## src/rtl/keypad_entry_sequencer.sv

```systemverilog
// Keypad entry sequencer: turns level-held scanner keys into single events, builds a BCD amount, handshakes it out.
// Optional inactivity auto-clear in ENTRY is compiled in with `define KEYPAD_ENTRY_TIMEOUT_EN.
module keypad_entry_sequencer #(
  parameter int MAX_DIGITS    = 2,
  parameter int TIMEOUT_TICKS = 10000,
  parameter int TMR_W         = 14
) (
  input  logic                               clk,
  input  logic                               rst_n,
  input  logic [3:0]                         key_value,
  input  logic                               press_num,
  input  logic                               start,
  input  logic                               clear,
  input  logic                               confirm,
  input  logic                               amount_ack,
  output logic [4*MAX_DIGITS-1:0]            amount_bcd,
  output logic [$clog2(MAX_DIGITS+1)-1:0]    digit_cnt,
  output logic                               amount_valid,
  output logic                               start_req,
  output logic                               clear_req,
  output logic                               overflow,
  output logic                               timeout,
  output logic [1:0]                         state
);

  // state    | meaning
  // IDLE     | no amount entered
  // ENTRY    | collecting digits
  // WAIT_ACK | amount offered, waiting for charge controller
  // LOCKED   | amount accepted, waiting for START
  typedef enum logic [1:0] {IDLE = 2'd0, ENTRY = 2'd1, WAIT_ACK = 2'd2, LOCKED = 2'd3} state_t;

  localparam int AW = 4 * MAX_DIGITS;
  localparam int CW = $clog2(MAX_DIGITS + 1);

  state_t          state_q, state_d;
  logic [AW-1:0]   amount_q, amount_d;
  logic [CW-1:0]   cnt_q, cnt_d;
  logic            start_req_d, clear_req_d, overflow_d, timeout_d;
  logic            prev_num, prev_start, prev_clear, prev_confirm, armed;
  logic            ev_num, ev_start, ev_clear, ev_confirm, any_ev;
  logic            act_confirm, act_start, act_digit;
  logic            tmr_hit;

  // armed masks the first post-reset cycle so a key held through reset is not seen as a press
  assign ev_num     = press_num & ~prev_num & armed;
  assign ev_start   = start & ~prev_start & armed;
  assign ev_clear   = clear & ~prev_clear & armed;
  assign ev_confirm = confirm & ~prev_confirm & armed;
  assign any_ev     = ev_num | ev_start | ev_clear | ev_confirm;

  assign act_confirm = ev_confirm & ~ev_clear;
  assign act_start   = ev_start & ~ev_confirm & ~ev_clear;
  assign act_digit   = ev_num & ~ev_start & ~ev_confirm & ~ev_clear;

`ifdef KEYPAD_ENTRY_TIMEOUT_EN
  logic [TMR_W-1:0] tmr_q, tmr_d;

  assign tmr_hit = (tmr_q == TMR_W'(TIMEOUT_TICKS - 1));

  always_comb begin
    tmr_d = '0;
    if (state_q == ENTRY && !any_ev && !tmr_hit) tmr_d = tmr_q + 1'b1;
  end

  always_ff @(posedge clk or posedge rst_n) begin
    if (rst_n) tmr_q <= '0;
    else       tmr_q <= tmr_d;
  end
`else
  logic unused_tmr_cfg;
  assign unused_tmr_cfg = ^{TMR_W[0], TIMEOUT_TICKS[0]};
  assign tmr_hit        = 1'b0;
`endif

  always_comb begin
    state_d     = state_q;
    amount_d    = amount_q;
    cnt_d       = cnt_q;
    start_req_d = 1'b0;
    clear_req_d = 1'b0;
    overflow_d  = 1'b0;
    timeout_d   = 1'b0;
    if (ev_clear) begin
      state_d     = IDLE;
      amount_d    = '0;
      cnt_d       = '0;
      clear_req_d = 1'b1;
    end else begin
      case (state_q)
        IDLE: begin
          if (act_digit) begin
            amount_d = AW'(key_value);
            cnt_d    = CW'(1);
            state_d  = ENTRY;
          end
        end
        ENTRY: begin
          if (act_confirm) begin
            if (amount_q != '0) begin
              state_d = WAIT_ACK;
            end else begin
              state_d     = IDLE;
              amount_d    = '0;
              cnt_d       = '0;
              clear_req_d = 1'b1;
            end
          end else if (act_digit) begin
            if (cnt_q < CW'(MAX_DIGITS)) begin
              amount_d = (amount_q << 4) | AW'(key_value);
              cnt_d    = cnt_q + 1'b1;
            end else begin
              overflow_d = 1'b1;
            end
          end else if (!any_ev && tmr_hit) begin
            state_d   = IDLE;
            amount_d  = '0;
            cnt_d     = '0;
            timeout_d = 1'b1;
          end
        end
        WAIT_ACK: begin
          if (amount_ack) state_d = LOCKED;
        end
        LOCKED: begin
          if (act_start) begin
            state_d     = IDLE;
            amount_d    = '0;
            cnt_d       = '0;
            start_req_d = 1'b1;
          end
        end
        default: state_d = IDLE;
      endcase
    end
  end

  always_ff @(posedge clk or posedge rst_n) begin
    if (rst_n) begin
      state_q      <= IDLE;
      amount_q     <= '0;
      cnt_q        <= '0;
      amount_valid <= 1'b0;
      start_req    <= 1'b0;
      clear_req    <= 1'b0;
      overflow     <= 1'b0;
      timeout      <= 1'b0;
      prev_num     <= 1'b0;
      prev_start   <= 1'b0;
      prev_clear   <= 1'b0;
      prev_confirm <= 1'b0;
      armed        <= 1'b0;
    end else begin
      state_q      <= state_d;
      amount_q     <= amount_d;
      cnt_q        <= cnt_d;
      amount_valid <= (state_d == WAIT_ACK);
      start_req    <= start_req_d;
      clear_req    <= clear_req_d;
      overflow     <= overflow_d;
      timeout      <= timeout_d;
      prev_num     <= press_num;
      prev_start   <= start;
      prev_clear   <= clear;
      prev_confirm <= confirm;
      armed        <= 1'b1;
    end
  end

  assign amount_bcd = amount_q;
  assign digit_cnt  = cnt_q;
  assign state      = state_q;

endmodule

```

## config.mk

```make
export PLATFORM = asap7
export DESIGN_NAME = keypad_entry_sequencer
export DESIGN_NICKNAME = d
export VERILOG_FILES = /design/src/rtl/keypad_entry_sequencer.sv
export SDC_FILE = /design/constraint.sdc
export NUM_CORES = 1
export LEC_CHECK = 0
export BUFFER_PORTS_ARGS = -buffer_cell BUFx4_ASAP7_75t_R
export CORE_AREA = 0.8 0.8 8.7 6.6
export CORNER = BC
export CTS_CLUSTER_DIAMETER = 25
export DETAILED_ROUTE_END_ITERATION = 6
export DIE_AREA = 0 0 9.5 7.4
export GPL_TIMING_DRIVEN = 0
export SLEW_MARGIN = 20
export SYNTH_ARGS = -nofsm -noshare
export SYNTH_HDL_FRONTEND = slang
export SYNTH_SLANG_ARGS = --single-unit
```

## constraint.sdc

```tcl
# times in ps, capacitances in fF
create_clock -name clk -period 330 [get_ports clk]
set_clock_uncertainty 10 [all_clocks]
set_input_delay 33 -clock clk [delete_from_list [all_inputs] [get_ports clk]]
set_output_delay 33 -clock clk [all_outputs]
set_load 10 [all_outputs]
```

==> results of run 1 <==
[worst max-delay path, stage by stage (launching register included)]
cell	delay, ps
DFFASRHQNx1	63
INVx4	15
AND4x2	34
AOI221x1	22
BUFx6f	21
AOI211x1	35
OA21x2	26
[worst paths after layout]
path,end,cells after the start
setup / recovery,amount_bcd[4]$_DFFE_PP0P_,6
hold / removal,prev_clear$_DFF_PP0_,2
setup reg to reg,amount_bcd[4]$_DFFE_PP0P_,6
hold reg to reg,amount_bcd[7]$_DFFE_PP0P_,2
max in group asynchronous,prev_confirm$_DFF_PP0_,2
min in group asynchronous,amount_bcd[1]$_DFFE_PP0P_,2
[area by class of cell]
cell class | instances | area share
Sequential cell | 21 | 0.355
Multi-Input combinational cell | 67 | 0.331
Timing Repair Buffer | 32 | 0.138
Tap cell | 42 | 0.0547
Tie cell | 23 | 0.0449
Inverter | 20 | 0.0423
Buffer | 5 | 0.0208
Clock buffer | 4 | 0.0130
[synth_stat cells, drive strengths merged]
cell       instances
OR5               10
OR4                1
AOI21              2
NOR2               6
DFFASRHQN         21
AND2               7
OA31               1
OA21               9
AOI221             1
AND4               4
OA211              5
OR3                2
AO221              2
OR2                1
TIELO              1
TIEHI              1
AO211              1
OAI21              2
AO32               2
BUF                5
AO22               1
AND3               3
AOI211             1
INV               20
NAND2              5
NOR3               1
[metal layers]
metal,up-vias,wire length [um]
M7,-,0
M6,0,0
M5,0,12
M4,20,23
M3,67,156
M2,706,139
M1,500,-
[through the flow]
step | hold WS, ps | setup slack, ps | cells | utilization | cell area [um2]
6_report | 2.43 | 90.3 | 214 | 0.501 | 22.4
5_1_grt | 0.0282 | 80.8 | 214 | 0.501 | 22.4
4_1_cts | 1.47 | 89.5 | 212 | 0.498 | 22.3
3_5_place_dp | 30.1 | 92.3 | 204 | 0.485 | 21.7
3_3_place_gp | 30.0 | 92.6 | 204 | 0.485 | 21.7
2_1_floorplan | 13.0 | 109 | 136 | - | 17.8
[power by group]
group	switching (uW)	internal, uW	total (uW)	leakage [uW]
clock network	28.3	16.2	44.6	0.000174
registers	22.5	124	146	0.00240
logic	187	129	317	0.00799
total	238	269	508	0.0106
[logic make-up (layout without fill, tap and decap cells)]
family                 after synthesis  in the layout  synth area share
AND/OR/NAND/NOR                     40             40             0.235
AO/OA/AOI/OAI                       27             27             0.205
buffers and inverters               25             61            0.0838
flip-flops                          21             21             0.472
other                                2             23           0.00518
[timing repair]
action / in CTS / in global routing
hold buffers: 4 / 2
setup endpoints to repair: 0 / 0
endpoints found under the hold margin: 4 / 2
==> flow_summary.yaml, run 1 <==
status:
  status: "complete, no violations"
synth:
  synthTopCellsByArea: "DFFASRHQNx1, OR5x1, OA21x2"
  ys_warn_count: 1
  yosysTopAreaCell: "DFFASRHQNx1"
  synth.distinct_cells: 31
  synth.top_cell.area_share: 0.472
  seq_area_frac_synth: 0.472
  avgSynthCellArea_um2: 0.147
  synth_area_um2: 16.9
  ys_seq_elements: 21
  netlist_instances: 115
grt:
  grt_max_degree: 22
  m2_usage: 0.146
  overflow: 0
  m3_usage: 0.122
  grt_pass1_wl_um: 553
  grt_usage: 0.0644
  grtUsagem4: 0.0260
  grt_pass1_vias: 1246
  grt.busiest_layer: "M2"
drt:
  drt.antenna.violating_nets: 0
  first_pass_iters: 3
  dr_total_vias: 1293
  drt_iter0_markers: 60
  routed_wl_um: 332
  viasPerCell: 6.04
  route.detailed.drc: 0
  wire_per_inst_um: 1.55
sta:
  rsz0062_at_grt: "no"
  final-setup-viol-count: 0
  timing.slew.headroom: 0.592
  worst_pin_slew_ps: 131
  finalMaxSlewViolations: 0
  finalCriticalPeriod_ps: 240
  fmax_mhz: 4170
  fin_crit_sh: 0.726
  fin_setup_tns_ps: 0
  hold_viol_final: 0
worst_setup_path:
  path_max_fanout: 10
  cp-end-kind: "flip-flop"
  crit_start: "armed$_DFF_PP0_"
  reg2reg_from: "armed$_DFF_PP0_"
  required_ps: 344
  rrSetupSlack_ps: 90
  crit_type: "reg -> reg"
  arrival_ps: 254
  startpoint_type: "flip-flop"
clock_tree:
  cts_tree: "done"
  cts_setup_buffers: 0
  htree_levels: 1
  insertion_delay_ps: 35
  path_clk_slew_ps: 24
  cts_made_buffers: 3
  cts_buffer_depth: 2
  root_buffer: "BUFx2"
  cts_sinks: 21
  post_cts_resized: 0
worst_hold_path:
  worstHoldStart: "clear"
  hold_path.class: "in -> reg"
finish:
  largest_reg_flops: 8
  layout_common_cells: "BUFx4, TIEHIx1, DFFASRHQNx1"
  multi_input_area_um2: 7.42
  final_common_cell: "BUFx4"
  fillers: 264
  final_net_count: 184
  drive_gt1_frac: 0.401
  antenna_cells: 0
  area_delta_synth_final_pct: 32.7
  ff_latch_area_um2: 7.96
place:
  dpl.hpwl_um: 252
  routabilityCongestion: 0.584
  io_buffer_count: 26
floorplanning:
  core_area_um2: 44.7
  rows: 21
  io_pins: 28
  initial_core_util: 0.378
  die-area_um2: 70.3
  die_h_um: 7.40
  dieWidth_um: 9.50
run:
  drv_cap: 0
pwr:
  powerDensity_nw_per_um2: 22600
  peakVddDrop_uv: 3890
  finalPower_uw: 508
  p_leak_uw: 0.0106
Note: power is estimated with default switching activity, not from simulation.
==> inputs of run 2 (changes only) <==
--- a/config.mk
+++ b/config.mk
@@ -5,12 +5,13 @@
 export SDC_FILE = /design/constraint.sdc
 export NUM_CORES = 1
 export LEC_CHECK = 0
+export ABC_AREA = 1
 export BUFFER_PORTS_ARGS = -buffer_cell BUFx4_ASAP7_75t_R
-export CORE_AREA = 0.8 0.8 8.7 6.6
+export CORE_AREA = 0.8 0.8 9.8 7.3
 export CORNER = BC
 export CTS_CLUSTER_DIAMETER = 25
 export DETAILED_ROUTE_END_ITERATION = 6
-export DIE_AREA = 0 0 9.5 7.4
+export DIE_AREA = 0 0 10.6 8.1
 export GPL_TIMING_DRIVEN = 0
 export SLEW_MARGIN = 20
 export SYNTH_ARGS = -nofsm -noshare
==> constraint.sdc (replaced) <==
# times in ps, capacitances in fF
create_clock -name clk -period 235 [get_ports clk]
set_clock_uncertainty 10 [all_clocks]
set_input_delay 23.5 -clock clk [delete_from_list [all_inputs] [get_ports clk]]
set_output_delay 23.5 -clock clk [all_outputs]
set_load 10 [all_outputs]
==> flow_summary.yaml, run 2 <==
status:
  status: "complete, no violations"
synth:
  ys_seq_elements: 21
  netlist_instances: 140
  synthTopCellsByArea: "DFFASRHQNx1, NAND3x2, OAI21x1"
  synth_area_um2: 21.8
  synth.distinct_cells: 30
  synth_compound_area_frac: 0.147
  avgSynthCellArea_um2: 0.155
  synthTopCellsByCount: "DFFASRHQNx1, INVx1, OAI21x1, NAND2x2, NAND3x2"
  yosysTopAreaCell: "DFFASRHQNx1"
  async_flop_share: 1.00
  synth_fa_ha_area_frac: 0
  synth_xor_area_frac: 0.00737
  synth_simple_gate_area_frac: 0.371
  synth.top_cell.area_share: 0.366
  ys_warn_count: 1
  seq_area_frac_synth: 0.366
  synth_ff_type: "DFFASRHQNx1"
  synth_comb_area_leader: "simple AND/OR/NAND/NOR gates"
sta:
  worst_pin_slew_ps: 132
  timing.slew.headroom: 0.588
  finalMaxSlewViolations: 0
  fin_setup_tns_ps: 0
  fmax_mhz: 4540
  hold_ws_ps: 5.18
  finalCriticalPeriod_ps: 220
  fin_crit_sh: 0.938
  final-setup-viol-count: 0
  hold_viol_final: 0
  rsz0062_at_grt: "no"
clock_tree:
  htree_levels: 1
  post_cts_resized: 0
  insertion_delay_ps: 35
  path_clk_slew_ps: 27
  cts_tree: "done"
  cts_made_buffers: 3
  cts_setup_buffers: 0
  cts_sinks: 21
  cts_buffer_depth: 2
  root_buffer: "BUFx2"
pwr:
  p_leak_uw: 0.0148
  peakVddDrop_uv: 8620
  combPwrFrac: 0.707
  switching_share: 0.544
  internal-power_uw: 393
  powerDensity_nw_per_um2: 31200
  clock_power_share: 0.075
  power_switching_uw: 468
  seqPwrFrac: 0.218
drt:
  viasPerCell: 5.48
  wl_m4_um: 24
  drt_iter0_markers: 9
  dr_total_vias: 1354
  first_pass_iters: 4
  top_layer_used: "M5"
  wire_per_inst_um: 1.47
  wl_m3_um: 172
  wl_m2_um: 150
  routed_wl_um: 364
  drt.antenna.violating_nets: 0
  route.detailed.drc: 0
worst_setup_path:
  required_ps: 247
  startpoint_type: "flip-flop"
  arrival_ps: 232
  ff2ff_path_depth: 8
  cp-end-kind: "flip-flop"
  reg2reg_from: "armed$_DFF_PP0_"
  crit_type: "reg -> reg"
  rrSetupSlack_ps: 15
  path_max_fanout: 10
  rr_endpoint: "amount_bcd[7]$_DFFE_PP0P_"
floorplanning:
  io_pins: 28
  rows: 24
  initial_core_util: 0.374
  core_area_um2: 58.1
  die-area_um2: 85.9
  die_h_um: 8.10
  dieWidth_um: 10.6
finish:
  final_common_cell: "BUFx4"
  antenna_cells: 0
  fin_cells: 247
  drive_gt1_frac: 0.452
  area_delta_synth_final_pct: 26.9
  final_net_count: 211
  largest_reg_flops: 8
  layout_common_cells: "BUFx4, TIEHIx1, INVx1, DFFASRHQNx1, OAI21x1"
grt:
  grt_pass1_vias: 1328
  overflow: 0
  grt_pass1_wl_um: 626
  grt_max_degree: 22
  grt_usage: 0.0575
worst_hold_path:
  min_delay_path_depth: 3
  worstHoldStart: "start"
  hold_path.class: "in -> reg"
  min_to: "prev_start$_DFF_PP0_"
place:
  dp_cells: 235
  dpl.hpwl_um: 288
  routabilityCongestion: 0.542
  io_buffer_count: 26
run:
  drv_cap: 0
run 2: changes by cell type in the layout (fill, tap and decap cells not counted), moves of 9 or more:
cell     delta
OAI21x1    +14
NAND2x2    +11
NAND3x2    +10
OA21x2      -9
OR5x1       -9
run 2: critical path, stage by stage, from the launching register on:
cell and delay [ps]:
DFFASRHQNx1 68, AOI21x1 31, OAI21x1 15, INVx1 14
NOR2x1 12, AOI21x1 10, BUFx4f 21, OAI21x1 12
NAND2x2 10
run 2: what timing repair did:
action,CTS,global route
hold endpoints to repair,4,0
setup endpoints to repair,0,0
hold buffers,8,0
run 2: area by class of cell:
| cell class | count | area (um2) |
|---|---|---|
| Sequential cell | 21 | 7.96 |
| Tap cell | 48 | 1.40 |
| Buffer | 6 | 0.919 |
| Tie cell | 23 | 1.01 |
| Fill cell | 299 | 30.5 |
| Timing Repair Buffer | 34 | 3.24 |
| Multi-Input combinational cell | 84 | 11.4 |
| Clock buffer | 4 | 0.292 |
| Inverter | 27 | 1.36 |
run 2: stage by stage:
stage / worst slack, ps / total power, uW / instance area [um2] / utilization
4_1_cts: 15.4 / 867 / 27.6 / 0.475
6_report: 14.6 / 861 / 27.6 / 0.475
2_1_floorplan: 26.7 / 702 / 22.7 / -
3_3_place_gp: 21.6 / 797 / 26.7 / 0.460
3_5_place_dp: 20.4 / 801 / 26.7 / 0.460
5_1_grt: 6.09 / 893 / 27.6 / 0.475
run 2: how the worst max path moves through the flow:
stage	slack, ps	start	end
final	15	armed$_DFF_PP0_	amount_bcd[7]$_DFFE_PP0P_
after global routing	6	armed$_DFF_PP0_	amount_bcd[2]$_DFFE_PP0P_
after CTS	15	armed$_DFF_PP0_	amount_bcd[7]$_DFFE_PP0P_
after detailed placement	20	armed$_DFF_PP0_	digit_cnt[0]$_DFFE_PP0P_
after global placement	22	armed$_DFF_PP0_	digit_cnt[0]$_DFFE_PP0P_
after floorplan	27	state[1]$_DFF_PP0_	digit_cnt[0]$_DFFE_PP0P_
run 2: cells by family after synthesis:
group	after synthesis
flops	21
other cells	2
xor+xnor	1
buf+inv	33
compound gates	27
simple gates	56
run 2: power by group through the flow:
stage | logic [uW] | registers, uW | clock network (uW)
final | 609 | 187 | 64.5
after CTS | 613 | 188 | 66.1
after detailed placement | 609 | 192 | 0
after global routing | 633 | 190 | 69.9
after floorplan | 513 | 189 | 0
after global placement | 606 | 191 | 0
run 2: per-layer routing:
layer / vias to the layer above / track usage
M6: 0 / 0
M7: - / 0
M1: 522 / -
M2: 758 / 0.139
M3: 55 / 0.107
M5: 0 / 0.0177
M4: 19 / 0.0185
